<file path="src/rtl/counters_bank.sv">
// Bank of per-channel event counters with saturate/wrap mode, sticky overflow, clear-on-read and a running total.
// Read latency 1 cycle after an accepted req in IDLE; no backpressure, a held req reads every cycle.
module counters_bank #(
  parameter int NUM_CH      = 5,
  parameter int IDX_W       = 3,
  parameter int CNT_W       = 5,
  parameter int SATURATE    = 1,
  parameter int CLR_ON_READ = 0
) (
  input  logic              clk,
  input  logic              reset_L,
  input  logic [3:0]        state,
  input  logic [NUM_CH-1:0] pop,
  input  logic              req,
  input  logic [IDX_W-1:0]  idx,
  output logic [CNT_W-1:0]  counts,
  output logic              counts_valid,
  output logic [CNT_W+2:0]  counts_total,
  output logic [NUM_CH-1:0] ovf,
  output logic              idx_err
);

  localparam logic [3:0] ST_RESET  = 4'b0001;
  localparam logic [3:0] ST_INIT   = 4'b0010;
  localparam logic [3:0] ST_IDLE   = 4'b0100;
  localparam logic [3:0] ST_ACTIVE = 4'b1000;

  localparam logic [CNT_W-1:0] CMAX   = '1;
  localparam logic [CNT_W+2:0] TMAX   = '1;
  localparam logic [IDX_W:0]   NCH_IX = (IDX_W+1)'(NUM_CH);

  logic [CNT_W-1:0]  cnt     [NUM_CH];
  logic [CNT_W-1:0]  cnt_nxt [NUM_CH];
  logic [NUM_CH-1:0] ovf_set;
  logic [CNT_W-1:0]  rd_val;
  logic [CNT_W+3:0]  pc;
  logic [CNT_W+3:0]  tot_sum;
  logic [CNT_W+2:0]  tot_nxt;
  logic              clr_st;
  logic              count_en;
  logic              rd_acc;
  logic              idx_ok;

  assign clr_st   = (state == ST_RESET) || (state == ST_INIT);
  assign count_en = (state == ST_IDLE) || (state == ST_ACTIVE);
  assign rd_acc   = (state == ST_IDLE) && req;
  assign idx_ok   = ({1'b0, idx} < NCH_IX);

  always_comb begin
    rd_val = '0;
    for (int ch = 0; ch < NUM_CH; ch++) begin
      if (idx == IDX_W'(ch)) rd_val = cnt[ch];
    end
  end

  // A cleared-on-read counter restarts from 0 so a same-cycle pop still lands as 1.
  always_comb begin
    ovf_set = '0;
    for (int ch = 0; ch < NUM_CH; ch++) begin
      logic [CNT_W-1:0] base;
      base = cnt[ch];
      if ((CLR_ON_READ != 0) && rd_acc && idx_ok && (idx == IDX_W'(ch))) base = '0;
      cnt_nxt[ch] = base;
      if (pop[ch]) begin
        if (base == CMAX) begin
          ovf_set[ch] = 1'b1;
          cnt_nxt[ch] = (SATURATE != 0) ? CMAX : '0;
        end else begin
          cnt_nxt[ch] = base + 1'b1;
        end
      end
    end
  end

  always_comb begin
    pc = '0;
    for (int ch = 0; ch < NUM_CH; ch++) begin
      pc = pc + {{(CNT_W+3){1'b0}}, pop[ch]};
    end
    tot_sum = {1'b0, counts_total} + pc;
    if (tot_sum[CNT_W+3] && (SATURATE != 0)) tot_nxt = TMAX;
    else                                     tot_nxt = tot_sum[CNT_W+2:0];
  end

  always_ff @(posedge clk) begin
    if (!reset_L || clr_st) begin
      for (int ch = 0; ch < NUM_CH; ch++) cnt[ch] <= '0;
      ovf          <= '0;
      counts_total <= '0;
      counts       <= '0;
      counts_valid <= 1'b0;
      idx_err      <= 1'b0;
    end else begin
      counts_valid <= rd_acc;
      idx_err      <= rd_acc && !idx_ok;
      if (rd_acc) counts <= idx_ok ? rd_val : '0;
      if (count_en) begin
        for (int ch = 0; ch < NUM_CH; ch++) cnt[ch] <= cnt_nxt[ch];
        ovf          <= ovf | ovf_set;
        counts_total <= tot_nxt;
      end
    end
  end

endmodule

</file>
<file path="config.mk">
export PLATFORM = ihp-sg13g2
export DESIGN_NAME = counters_bank
export DESIGN_NICKNAME = d
export VERILOG_FILES = /design/src/rtl/counters_bank.sv
export SDC_FILE = /design/constraint.sdc
export NUM_CORES = 1
export LEC_CHECK = 0
export ABC_AREA = 1
export BUFFER_PORTS_ARGS = -buffer_cell sg13g2_buf_2
export CORE_MARGIN = 20
export CORE_UTILIZATION = 35
export DETAILED_ROUTE_END_ITERATION = 8
export PLACE_DENSITY = 0.67
export SLEW_MARGIN = 20
export SYNTH_ARGS = -nofsm -noshare
export SYNTH_HDL_FRONTEND = slang
export SYNTH_SLANG_ARGS = --single-unit
</file>
<file path="constraint.sdc">
create_clock -name clk -period 1.7 [get_ports clk]
set_input_delay 0.51 -clock clk [delete_from_list [all_inputs] [get_ports clk]]
set_output_delay 0.51 -clock clk [all_outputs]
set_load 0.05 [all_outputs]
</file>
<file path="ihp-sg13g2_excerpts/config.mk">
# Some lines of ihp-sg13g2/config.mk
# The design's config.mk overrides what is set with ?=.
export DONT_USE_CELLS += \
sg13g2_lgcp_1 \
sg13g2_sighold \
sg13g2_slgcp_1 \
sg13g2_dfrbp_2
export IO_PLACER_V ?= Metal2
export IO_PLACER_H ?= Metal3
export CORE_MARGIN ?= 17.5
export PLACE_DENSITY ?= 0.65
export MIN_ROUTING_LAYER    ?= Metal2
export MAX_ROUTING_LAYER    ?= Metal5
</file>
<file path="ihp-sg13g2_excerpts/tech.lef">
# Some lines of ihp-sg13g2/lef/sg13g2_tech.lef
LAYER Metal2
  TYPE ROUTING ;
  DIRECTION VERTICAL ;
  PITCH 0.48 ;
  WIDTH 0.20 ;
END Metal2
LAYER Metal3
  TYPE ROUTING ;
  DIRECTION HORIZONTAL ;
  PITCH 0.42 ;
  WIDTH 0.20 ;
END Metal3
LAYER Metal4
  TYPE ROUTING ;
  DIRECTION VERTICAL ;
  PITCH 0.48 ;
  WIDTH 0.20 ;
END Metal4
LAYER Metal5
  TYPE ROUTING ;
  DIRECTION HORIZONTAL ;
  PITCH 0.42 ;
  WIDTH 0.20 ;
END Metal5
# Some lines of ihp-sg13g2/lef/sg13g2_stdcell.lef
SITE CoreSite
  CLASS CORE ;
  SIZE 0.48 BY 3.78 ;
END CoreSite
</file>
<file path="ihp-sg13g2_excerpts/setRC.tcl">
# Some lines of ihp-sg13g2/setRC.tcl
# Resistance in kohm and capacitance in pF, per um of wire. Final timing uses extracted values instead.
set_layer_rc -layer Metal2 -resistance 2.53519E-03 -capacitance 1.69121E-04
set_layer_rc -layer Metal3 -resistance 1.54329E-03 -capacitance 1.82832E-04
set_layer_rc -layer Metal4 -resistance 6.31424E-04 -capacitance 1.66454E-04
set_layer_rc -layer Metal5 -resistance 6.84051E-04 -capacitance 8.57431E-05
set_wire_rc -signal -resistance 2.07259E-03 -capacitance 1.73072E-04
set_wire_rc -clock -resistance 2.48603E-03 -capacitance 1.44812E-04
</file>
<file path="ihp-sg13g2_excerpts/cells.lib">
/* An excerpt, not the whole library; the values are those that the flow read. Cells: for some kinds
   of gate, the type with the most total area after synthesis of run 1. Some cells of the worst
   setup path after synthesis of run 1 are included. Some of that path's arcs have their delay
   table, in full. The other tables are samples, cut to their first index points. Other cells,
   attributes and tables are omitted. */
/* ihp-sg13g2/lib/sg13g2_stdcell_typ_1p20V_25C.lib */
library (sg13g2_stdcell_typ_1p20V_25C) {
  delay_model : table_lookup;
  capacitive_load_unit (1,pf);
  leakage_power_unit : "1pW";
  time_unit : "1ns";
  voltage_unit : "1V";
  nom_temperature : 25;
  nom_voltage : 1.2;
  operating_conditions (sg13g2_stdcell_typ_1p20V_25C) {
    process : 1;
    temperature : 25;
    voltage : 1.2;
  }
  lu_table_template (TIMING_DELAY_7x7ds1) {
    variable_1 : input_net_transition;
    variable_2 : total_output_net_capacitance;
  }
  power_lut_template (passive_POWER_7x1ds1) {
    variable_1 : input_transition_time;
  }
  cell (sg13g2_a21oi_1) {
    area : 9.072;
    pin (Y) {
      direction : "output";
      function : "!((A1*A2)+B1)";
      max_capacitance : 0.3;
      timing () {
        related_pin : "A1";
        timing_sense : negative_unate;
        timing_type : combinational;
        cell_rise (TIMING_DELAY_7x7ds1) {
          index_1 ("0.0186, 0.0966, 0.174, 0.3294, 0.6408, 1.263, 2.5074");
          index_2 ("0.001, 0.0234, 0.039, 0.0648, 0.108, 0.18, 0.3");
          values ( \
            "0.0469102, 0.178703, 0.268736, 0.417645, 0.666346, 1.08112, 1.77306", \
            "0.0726478, 0.211162, 0.301619, 0.450773, 0.700058, 1.11469, 1.80719", \
            "0.0867366, 0.238452, 0.33006, 0.479457, 0.728737, 1.14493, 1.8359", \
            "0.104241, 0.286579, 0.384197, 0.536899, 0.787412, 1.20277, 1.8944", \
            "0.123357, 0.362764, 0.476565, 0.644055, 0.90416, 1.32262, 2.015", \
            "0.142695, 0.469674, 0.613915, 0.814119, 1.10644, 1.5496, 2.25152", \
            "0.167298, 0.610371, 0.806202, 1.06678, 1.42268, 1.93598, 2.69387" \
          );
        }
      }
    }
    pin (A1) {
      direction : "input";
      capacitance : 0.00301392;
      rise_capacitance : 0.00298592;
      fall_capacitance : 0.00304192;
    }
    pin (A2) {
      direction : "input";
      capacitance : 0.00304949;
      rise_capacitance : 0.00309582;
      fall_capacitance : 0.00300316;
    }
    pin (B1) {
      direction : "input";
      capacitance : 0.00287829;
      rise_capacitance : 0.0029488;
      fall_capacitance : 0.00280779;
    }
  }
  cell (sg13g2_dfrbpq_1) {
    area : 48.9888;
    cell_leakage_power : 510.516;
    pin (Q) {
      direction : "output";
      function : "IQ";
      max_capacitance : 0.3;
    }
    pin (CLK) {
      direction : "input";
      capacitance : 0.00276968;
      rise_capacitance : 0.00296935;
      fall_capacitance : 0.00253673;
      internal_power () {
        rise_power (passive_POWER_7x1ds1) {
          index_1 ("0.0186, 0.0966");
          values ( \
            "0.0110468, 0.0106605" \
          );
        }
      }
    }
    pin (D) {
      direction : "input";
      capacitance : 0.00141962;
      rise_capacitance : 0.00140953;
      fall_capacitance : 0.00142972;
    }
    pin (RESET_B) {
      direction : "input";
      capacitance : 0.00508666;
      rise_capacitance : 0.00509659;
      fall_capacitance : 0.00507838;
    }
    ff (IQ,IQN) {
      clear : "RESET_B'";
      clocked_on : "CLK";
      next_state : "D";
    }
  }
  cell (sg13g2_nand2_1) {
    area : 7.2576;
    cell_leakage_power : 81.2456;
    pin (Y) {
      direction : "output";
      function : "!(A*B)";
      max_capacitance : 0.3;
    }
    pin (A) {
      direction : "input";
      capacitance : 0.00288593;
      rise_capacitance : 0.00292764;
      fall_capacitance : 0.00284422;
    }
    pin (B) {
      direction : "input";
      capacitance : 0.00297812;
      rise_capacitance : 0.00309603;
      fall_capacitance : 0.0028602;
    }
  }
  cell (sg13g2_nand3_1) {
    area : 9.072;
    pin (Y) {
      direction : "output";
      function : "!(A*B*C)";
      max_capacitance : 0.3;
      timing () {
        related_pin : "A";
        timing_sense : negative_unate;
        timing_type : combinational;
        cell_fall (TIMING_DELAY_7x7ds1) {
          index_1 ("0.0186, 0.0966, 0.174, 0.3294, 0.6408, 1.263, 2.5074");
          index_2 ("0.001, 0.0234, 0.039, 0.0648, 0.108, 0.18, 0.3");
          values ( \
            "0.0439296, 0.180243, 0.273306, 0.426913, 0.684112, 1.11264, 1.82685", \
            "0.0694206, 0.217081, 0.310674, 0.464647, 0.722055, 1.15111, 1.86538", \
            "0.0856332, 0.252329, 0.347774, 0.502035, 0.759518, 1.18809, 1.90242", \
            "0.108146, 0.311207, 0.416124, 0.575859, 0.834069, 1.2623, 1.97746", \
            "0.140848, 0.401689, 0.527262, 0.708536, 0.98259, 1.41476, 2.12781", \
            "0.187646, 0.531913, 0.692326, 0.915855, 1.23504, 1.70455, 2.43509", \
            "0.254861, 0.712685, 0.926169, 1.21319, 1.61689, 2.17871, 2.99382" \
          );
        }
      }
    }
    pin (A) {
      direction : "input";
      capacitance : 0.00287977;
      rise_capacitance : 0.00291574;
      fall_capacitance : 0.0028438;
    }
    pin (B) {
      direction : "input";
      capacitance : 0.00300949;
      rise_capacitance : 0.00311491;
      fall_capacitance : 0.00290407;
    }
    pin (C) {
      direction : "input";
      capacitance : 0.00297917;
      rise_capacitance : 0.00310025;
      fall_capacitance : 0.00285809;
    }
  }
  cell (sg13g2_nor2_2) {
    area : 10.8864;
    pin (Y) {
      direction : "output";
      function : "!(A+B)";
      max_capacitance : 0.3;
      timing () {
        related_pin : "B";
        timing_sense : negative_unate;
        timing_type : combinational;
        cell_rise (TIMING_DELAY_7x7ds1) {
          index_1 ("0.0186, 0.0966, 0.174, 0.3294, 0.6408, 1.263, 2.5074");
          index_2 ("0.001, 0.0234, 0.039, 0.0648, 0.108, 0.18, 0.3");
          values ( \
            "0.0310609, 0.0993172, 0.144975, 0.219761, 0.344584, 0.552478, 0.899323", \
            "0.0515849, 0.133242, 0.179925, 0.255235, 0.380412, 0.588677, 0.935714", \
            "0.062146, 0.161613, 0.212425, 0.289809, 0.415365, 0.623506, 0.970105", \
            "0.0767924, 0.204997, 0.266687, 0.354271, 0.486423, 0.696637, 1.04305", \
            "0.0960221, 0.26652, 0.346924, 0.456857, 0.612191, 0.839146, 1.19266", \
            "0.121341, 0.34647, 0.454533, 0.599503, 0.797765, 1.07213, 1.46405", \
            "0.153764, 0.45101, 0.594452, 0.790402, 1.05603, 1.41106, 1.90204" \
          );
        }
      }
    }
    pin (A) {
      direction : "input";
      capacitance : 0.00580332;
      rise_capacitance : 0.0057576;
      fall_capacitance : 0.00584904;
    }
    pin (B) {
      direction : "input";
      capacitance : 0.00560432;
      rise_capacitance : 0.00575112;
      fall_capacitance : 0.00545751;
    }
  }
  cell (sg13g2_o21ai_1) {
    area : 9.072;
    cell_leakage_power : 126.64;
    pin (Y) {
      direction : "output";
      function : "!((A1+A2)*B1)";
      max_capacitance : 0.3;
    }
    pin (A1) {
      direction : "input";
      capacitance : 0.00337155;
      rise_capacitance : 0.00346418;
      fall_capacitance : 0.00327892;
    }
    pin (A2) {
      direction : "input";
      capacitance : 0.0033406;
      rise_capacitance : 0.00352754;
      fall_capacitance : 0.00315366;
    }
    pin (B1) {
      direction : "input";
      capacitance : 0.00320963;
      rise_capacitance : 0.00329962;
      fall_capacitance : 0.00311964;
    }
  }
}
</file>
---- Yosys cells after proc, flatten, opt, wreduce, memory -nomap -nowiden ----
Memory sizes are Yosys's and may differ from the RTL's.
Cells that the tools add are included.
W data, S select, Z words.
word-level totals
  register bits ........................... 20
  memory bits (writable) .................. 25
  input bits .............................. 15
  output and inout bits ................... 20
  memories kept ........................... 1
cells by class
  $add $sub $neg .......................... 10
  $lt $le $gt $ge ......................... 1
  equal/unequal tests ..................... 13
  mux-type cells .......................... 37
  bitwise gates (word level) .............. 6
  reductions and logical operators ........ 8
memories
  name  words  width  rd ports  clocked after memory_dff  wr ports  RTL line  RTL
  cnt   5      5      5         0                         5         32        logic [CNT_W-1:0] cnt [NUM_CH];
operators with widths
  cell                   count
  $mux W5                21
  $add A5 B1 Y5 const B  5
  $eq A5 B5 Y1 const B   5
  $mux W1                15
  $add A8 B5 Y9          1
  $mux W8                1
  $eq A3 B2 Y1 const B   2
  $add A4 B1 Y5          1
  $or A1 B1 Y1           5
  $or A5 B5 Y5           1
  $add A3 B1 Y4          1
  $eq A4 B1 Y1 const B   1
  $eq A4 B2 Y1 const B   1
  $eq A4 B3 Y1 const B   1
  $eq A4 B4 Y1 const B   1
  $add A2 B1 Y3          1
  $eq A3 B1 Y1 const B   1
  $eq A3 B3 Y1 const B   1
  $logic_not A3 Y1       1
  $logic_or A1 B1 Y1     3
  $lt A3 B3 Y1 const B   1
  $add A1 B1 Y2          1
  $logic_and A1 B1 Y1    2
  $logic_not A1 Y1       2

---- Longest topological paths before layout ----
Gate-level depths: netlist of run 1.
  depth in word-level cells ............... 7
  gate-level depth with buffers ........... 18
  mapped depth without buffers ............ 18

---- Least setup slack after synthesis of run 1 ----
No wires, ideal clock.
  kind .................................... in2reg
  start ................................... in pop[0]
  end ..................................... reg counts_total[1]
  arrival ................................. 1.620 ns
  required time ........................... 1.575 ns
  path slack .............................. -0.045 ns
  stages on the path ...................... 14
  path buffers ............................ 0
  cell sequence ........................... inv_1 -> nand2_2 -> nand3_1 -> nand3_1 -> nand2_1 -> nand2_1 -> nand3_1 -> o21ai_1 -> nand2_2 -> nand2_2 -> nand3_1 -> nor2_2 -> nand3_1 -> a21oi_1
between the ends
  word-level cells in the longest chain between the ends .. 6
ends and longest elaborated chain
  element               RTL line  RTL
  start, declared       13        input logic [NUM_CH-1:0] pop,
  $add A1 B1 Y2         78        pc = pc + {{(CNT_W+3){1'b0}}, pop[ch]};
  $add A2 B1 Y3         78
  $add A3 B1 Y4         78
  $add A4 B1 Y5         78
  $add A8 B5 Y9         80        tot_sum = {1'b0, counts_total} + pc;
  $mux W8               81        if (tot_sum[CNT_W+3] && (SATURATE != 0)) tot_nxt = TMAX;
  end signal, assigned  100       counts_total <= tot_nxt;
  end, declared         18        output logic [CNT_W+2:0] counts_total,
Every way passes these cells.
A chain may end at the register's enable or synchronous reset.

---- Worst setup path after layout of run 1 ----
  start ................................... in pop[1]
  end ..................................... reg counts_total[6]
The elaborated chain is that of the path after synthesis.

---- The excerpt's cells in the synthesized netlist of run 1 ----
cells by type
  cell type         count  total area (µm²)
  dfrbpq_1          45     2204.5
  o21ai_1           53     480.8
  nand2_1           56     406.4
  a21oi_1           22     199.6
  nand3_1           10     90.7
  nor2_2            1      10.9
  other types (17)  140    1143.1
  total             327    4536.0

---- Slew, load and delay along the worst setup path after synthesis of run 1 ----
No wires, ideal clock.
launch
  kind .................................... in2reg
  input arrival ........................... 0.5100 ns
arc by arc
  cell type  pins     transitions   input transition (ns)  output load (pF)  cell delay (ns)
  inv_1      A -> Y   rise -> fall  0.0000                 0.0055            0.0244
  nand2_2    A -> Y   fall -> rise  0.0199                 0.0058            0.0278
  nand3_1    A -> Y   rise -> fall  0.0238                 0.0112            0.1082
  nand3_1    B -> Y   fall -> rise  0.1153                 0.0062            0.0803
  nand2_1    B -> Y   rise -> fall  0.0601                 0.0028            0.0564
  nand2_1    A -> Y   fall -> rise  0.0332                 0.0056            0.0407
  nand3_1    A -> Y   rise -> fall  0.0680                 0.0118            0.1295
  o21ai_1    A2 -> Y  fall -> rise  0.1250                 0.0080            0.1486
  nand2_2    A -> Y   rise -> fall  0.1274                 0.0085            0.0748
  nand2_2    A -> Y   fall -> rise  0.0558                 0.0117            0.0475
  nand3_1    A -> Y   rise -> fall  0.0548                 0.0055            0.0839
  nor2_2     B -> Y   fall -> rise  0.0991                 0.0117            0.0911
  nand3_1    A -> Y   rise -> fall  0.0778                 0.0091            0.1158
  a21oi_1    A1 -> Y  fall -> rise  0.1283                 0.0014            0.0810
at the end point
  arrival ................................. 1.6200 ns
  required time ........................... 1.5754 ns
  path slack .............................. -0.0446 ns

==> results of run 1 <==
## power by group
part           total, mW  internal (mW)  switching [mW]
Sequential          1.45           1.44         0.00740
Clock              0.438          0.200           0.238
Combinational      0.166         0.0648           0.101
Total               2.05           1.71           0.347
## placed cells by master, fill, tap and decap left out, drive strengths merged
cell	netlist	final
nor2	31	31
inv	57	60
nor4	2	2
a21oi	22	22
nand3	10	10
a21o	2	2
tiehi	1	45
dfrbpq	45	45
a221oi	10	10
nand2b	2	2
nor3	5	5
o21ai	53	53
xnor2	5	5
buf	5	84
or2	2	2
nand4	3	3
nor2b	3	3
xor2	5	5
nand2	62	62
nand3b	2	2
## state kept, by name (all words and copies together) (netlist names)
name and cells:
counts 5, cnt 25, ovf 5, counts_valid 1, idx_err 1, counts_total 8
## cells by family (layout without fill, tap and decap cells)
group	after synthesis	in the layout	share of synthesized area, %
AO/OA/AOI/OAI	87	87	18.76
buffers and inverters	62	144	7.680
XOR/XNOR	10	10	3.200
flip-flops	45	45	48.60
other	1	45	0.1600
AND/OR/NAND/NOR	122	122	21.60
## cell type report
type	count	area, um2
Fill cell	790	6693
Sequential cell	45	2205
Multi-Input combinational cell	219	2009
Timing Repair Buffer	75	709.4
Inverter	57	328.4
Tie cell	45	326.6
Clock buffer	9	130.6
Clock inverter	3	16.33
## worst reg2reg max path, stage by stage, from the launching register on
cell	delay [ns]
dfrbpq_1	0.25
inv_1	0.06
nand3_1	0.06
nand3_1	0.10
o21ai_1	0.16
nand2_2	0.09
nand2_2	0.05
nand3_1	0.09
nor2_2	0.09
buf_2	0.10
nand2_2	0.05
nand2_2	0.04
nand2_2	0.04
nor2_1	0.05
## worst paths after layout
kind | start | cells after the start | to | slack, ns
worst max-delay path | pop[1] | 18 | counts_total[6] | -0.004
worst min-delay path | ovf[4] | 2 | ovf[4] | 0.30
worst max register to register | counts_total[0] | 13 | counts_total[6] | 0.36
worst min register to register | ovf[4] | 2 | ovf[4] | 0.30
## routing by layer
metal | vias up | GRT usage (%)
Metal2 | 1008 | 13.40
Metal3 | 30 | 8.189
Metal1 | 1311 | -
Metal4 | 0 | 0
Metal5 | - | 0
## repair_timing
action	in CTS	in global routing
endpoints found under the setup margin	0	8
gates resized for setup	0	12
setup buffers	0	6
==> results.md, run 1 <==
* Synth Instances at 327
* Crit-path slowest cell: o21ai_1
* CTS tree: built
* Area grow syn2layout at 26.20%
* CP top delay family: simple AND/OR/NAND/NOR gates
* F_max at around 0.59 GHz
* Final #Nets at about 470
* Layout cell share with drive strength beyond 1 at between 10% and 20%
* Count of TritonRoute iterations in the first routing pass at 4
* Gr usage total at 5.240%
* Crit path top cell by count: nand2_2
* Hold-fix buffers, CTS at 0
* Fin util at 46.10%
* Clock Latency Late Sink at approximately 0.23 ns
* Metal2 wire length at 4921 um
* Synth Flop Type: dfrbpq_1
* Height of the chip at ~150 um
* I/O Buffers at 34
* Crit-path cells: buf_8 > inv_4 > nand2_2 > nand3_1 > nand3_1 > nand2_2 > nand2_2 > nand3_1 > o21ai_1 > nand2_2 > nand2_2 > nand3_1 > nor2_2 > buf_2 > nand2_2 > nand2_2 > nand2_2 > nor2_1
* Total clock sinks at 45
* MaxCap Viol Count at 0
* CP arrival at around 1.8 ns
* WL/cell at between 15 and 20 um
* Crit path kind: input port to flop
* CP endpoint kind: flop
* Max-fanout violation count at 0
* Worst Setup Start Kind: input port
* Area contributors post-synth: dfrbpq_1 (49%), o21ai_1 (11%), nand2_1 (9.0%), inv_1 (6.7%), nor2_1 (4.8%)
* Final Max Tran Viols at 0
* Slowest stage delay, CP at roughly 0.16 ns
* Final setup viols at 1
* Vias per cell at just over 5
* Final hold violation count at 0
* Die footprint at approximately 0.024 mm2
* Placer Congestion at around 0.5
* Via Count at approximately 2300
* Critical path required time at between 1.5 and 2 ns
* Leading area contributor after synthesis: dfrbpq_1
* RSZ-0062 raised after global routing: yes
* CTS root buf: buf_4
* Buffers and inverters on the worst path at 3
* Syn Std Cell Area at between 0.004 and 0.005 mm2
* H-tree levels at 3
* Worst Hold Class: flop to flop
* Grt total ovfl at 0
* Setup WS post-layout at -0.004354 ns
* Avg Synthesized Cell Area at between 10 and 15 um2
* Cell area power density at 358.7 mW/mm2
* Final Cell Area at 0.005724 mm2
* Die extent in x at about 150 um
* Placed cell count at roughly 440
* Initial Util at a little over a third
* Clock Tree Buf Depth at 2
* CTS Buf Count at 9
* N_diodes at 0
* Clock Skew at between 0.007 and 0.008 ns
* Min Hold Slack at roughly 0.3 ns
* Minimum clock period at about 1.7 ns
* Detail Route Antenna Nets at 0
* Initial DRC Count at 138
* Register area share after synthesis at between 40% and 50%
* Pwr Total at just over 2 mW
* Peak supply drop at ~4000 uV
* Clock transition at path regs at approximately 0.05 ns
* Largest net degree at the start of global routing at 9
* Placed cell areas at about 0.0054 mm2
* Crit path max fanout at 3
* Worst-Margin Slew at 0.3678 ns
* First-pass GRT wire length at around 14000 um
* DRC viols at 0
* Static leakage at roughly 430 nW
* N_taps at 0
* Core box area at 0.01242 mm2
* Final std cells w/o fill at 453
* WL Metal4 at 148 um
* Synth cell types at 23
* Tcrit/Tclk final at 100.3%
* Top Layer Used: Metal4
* Routed wire length at 8893 um
* Synth warnings at 1
* FP Rows at 29
* Synth top area share at between 40% and 50%
* Detailed placer's ending HPWL at approximately 7200 um
* Status: finished with violations
* Synth cell count leaders: inv_1 (56), nand2_1 (56), o21ai_1 (53)
* Vias in the first global route at 2338
* Rel. slew slack at ~85%
* Total Negative Setup Slacks at -0.004354 ns
* Metal3 WL post-DR at 3823 um
* I/O Pins at 35
* Violated checks: negative setup slack
* Pre-CTS WS at -0.2165 ns
* Antenna violations before repair at 0
* #FFs+latches synth at 45
Note: power is estimated with default switching activity, not from simulation.
==> run 2: changes to the inputs <==
- CORE_UTILIZATION: 35 -> 52
- PLACE_DENSITY: 0.67 -> 0.89
==> run 2 against run 1 <==
The flow still finishes with violations (negative setup slack). Critical path type unchanged. Total power is 0.75% lower. Register-to-register slack worse by 0.02 ns. Wire length is 5.4% lower. Clock-buffer cell count stayed put. Setup slack worse by 0.0041 ns. Combinational power is 8% lower. Highest routed layer is now Metal5. Largest power group unchanged.
==> results.md, run 2 (synthesized netlist as in run 1, its figures left out) <==
* Vias in the first global route at 2262 (-3.3%)
* N_diodes at 0 (unchanged)
* Gr usage total at 6.791% (+1.6 points)
* Clock Skew at 0.008680 ns (+0.001095 ns)
* Violated checks: negative setup slack
* CP endpoint kind: flop
* Count of TritonRoute iterations in the first routing pass at 4 (unchanged)
* Max-fanout violation count at 0 (unchanged)
* Placed cell areas at 0.005318 mm2 (-2.2%)
* RSZ-0062 raised after global routing: yes
* WL/cell at 19.07 um (-2.8%)
* Detail Route Antenna Nets at 0 (unchanged)
* Initial DRC Count at 175 (+27%)
* Placed cell count at 424 (-2.5%)
* FP Rows at 23 (-21%)
* Detailed placer's ending HPWL at 6608 um (-8.0%)
* Rel. slew slack at 87.56% (+2.2 points)
* Clock Latency Late Sink at 0.23 ns (about the same)
* H-tree levels at 3 (unchanged)
* Filler cells at 398 (-50%)
* Min Hold Slack at 0.2997 ns (-0.0004200 ns)
* N_taps at 0 (unchanged)
* Area grow syn2layout at 23.04%
* Largest net degree at the start of global routing at 9 (unchanged)
* Reg2reg path depth at 10 (-3)
* CTS Buf Count at 9 (unchanged)
* I/O Buffers at 34 (unchanged)
* Largest registers: cnt (25), counts_total (8)
* Initial Util at 56.03% (+20 points)
* Crit-path slowest cell: o21ai_1
* Die footprint at 0.01779 mm2 (-25%)
* Tcrit/Tclk final at 100.5% (+0.24 points)
* Clock transition at path regs at 0.05 ns (about the same)
* CP arrival at 1.82 ns (about the same)
* Max reg flops at 25 (unchanged)
* Total Negative Setup Slacks at -0.009899 ns (-0.005545 ns)
* Status: finished with violations
* Hold wc startpoint: ovf[1]
* Via Count at 2410 (+2.6%)
* Crit path kind: input port to flop
* Worst setup startpoint: pop[0]
* WHS Endpoint: ovf[1]
* Commonest non-fill, non-tap cell in the layout: inv_1
* Worst Setup Start Kind: input port
* Crit-path cells: buf_16 > nand2_2 > nand3_1 > nand3_1 > nand2_1 > nand2_2 > nand3_1 > o21ai_1 > nand2_2 > nand2_2 > nand3_1 > nor2_2 > nand3_1 > a21oi_1
* MaxCap Viol Count at 0 (unchanged)
* Final std cells w/o fill at 441 (-2.6%)
* Layout cell share with drive strength beyond 1 at 12.70% (-2.3 points)
* Minimum clock period at 1.708 ns (+0.004075 ns)
* Slowest stage delay, CP at 0.16 ns (about the same)
* Worst-Margin Slew at 0.3119 ns (-0.05585 ns)
* Biggest register: cnt
* Final Cell Area at 0.005581 mm2 (-2.5%)
* CP top delay family: simple AND/OR/NAND/NOR gates
* Setup WS post-layout at -0.008428 ns (-0.004075 ns)
* Final Max Tran Viols at 0 (unchanged)
* Final hold violation count at 0 (unchanged)
* DRC viols at 0 (unchanged)
* Pwr Total at 2.038 mW (-0.75%)
* F_max at 0.5853 GHz (-0.24%)
* Crit path top cell by count: nand3_1
* Crit path max fanout at 4 (+1)
* Peak supply drop at 8546 uV (+120%)
* Height of the chip at 133.4 um (-13%)
* Routed wire length at 8411 um (-5.4%)
* Static leakage at 185.4 nW (-57%)
* First-pass GRT wire length at 13510 um (-4.0%)
* Die extent in x at 133.4 um (-13%)
* CTS tree: built
* CTS root buf: buf_4
* Most frequent cells in the layout: inv_1 (58), nand2_1 (55), o21ai_1 (53), dfrbpq_1 (45), tiehi (45)
* Clock Tree Buf Depth at 2 (unchanged)
* Core box area at 0.008096 mm2 (-35%)
* Critical path required time at 1.81 ns (about the same)
* Hold depth at 2 (unchanged)
* Flop2flop setup slack at 0.34 ns (-0.02 ns)
* Antenna violations before repair at 0 (unchanged)
* RR Endpoint: counts_total[1]
* Placer Congestion at 0.4937 (-0.76%)
* Final #Nets at 455 (-2.6%)
* Grt total ovfl at 0 (unchanged)
* Cell area power density at 365.1 mW/mm2 (+1.8%)
* R2r startpoint: counts_total[0]
* Worst Hold Class: flop to flop
* Total clock sinks at 45 (unchanged)
* I/O Pins at 35 (unchanged)
* Final setup viols at 2 (+1)
* Vias per cell at 5.465 (+5.4%)
* Buffers and inverters on the worst path at 1 (-2)
==> run 2: changes by cell type in the layout (fill, tap and decap cells not counted), sizes merged <==
cell	change
buf	-12
==> run 2: how the worst max path moves through the flow <==
stage | depth (start not counted) | slack [ns] | endpoint
finish | 14 | -0.008 | counts_total[1]
global route | 14 | -0.19 | counts_total[1]
CTS | 14 | 0.03 | counts_total[1]
detailed placement | 14 | -0.22 | counts_total[2]
global placement | 14 | -0.12 | counts_total[1]
floorplan | 13 | -0.04 | counts_total[1]
==> run 2: layout make-up <==
cell class / instances / area (um2) / share of cell area, %
inverters: 57 / 321.1 / 5.754
clock buffers: 9 / 130.6 / 2.341
tie cells: 45 / 326.6 / 5.852
flip-flops and latches: 45 / 2205 / 39.50
repair buffers: 63 / 602.4 / 10.79
clock inverters: 3 / 16.33 / 0.2926
multi-input cells: 219 / 1980 / 35.47
==> run 2: layer usage <==
layer	GRT usage (%)	up-vias	routed length [um]
Metal5	0	-	9
Metal4	0	2	544
Metal3	8.991	93	3169
Metal2	19.58	1030	4688
Metal1	-	1285	-
==> run 2: what timing repair did <==
item | in CTS | in global routing
endpoints found under the setup margin | 0 | 8
hold buffers | 0 | 0
setup buffers | 0 | 5
gates resized for setup | 0 | 7
==> run 2: report_power, final <==
group / internal (mW) / total [mW] / switching (mW)
registers: 1.44 / 1.45 / 0.00714
logic: 0.0554 / 0.153 / 0.0977
clock network: 0.200 / 0.436 / 0.236
total: 1.70 / 2.04 / 0.341
==> run 2: through the flow <==
stage | utilization (%) | worst slack, ns
final | 68.94 | -0.008428
after global routing | 68.94 | -0.1892
after detailed placement | 65.69 | -0.2152
after floorplan | - | -0.03665
after CTS | 67.50 | 0.03008
after global placement | 65.69 | -0.1159
==> run 2: worst register-to-register path, stage by stage (launching register included) <==
cell and delay [ns]:
dfrbpq_1 0.25, inv_1 0.07, nand3_1 0.07, nand3_1 0.10, o21ai_1 0.16, nand2_2 0.08
nand2_2 0.05, nand3_1 0.10, nor2_2 0.12, nand3_1 0.14, a21oi_1 0.10
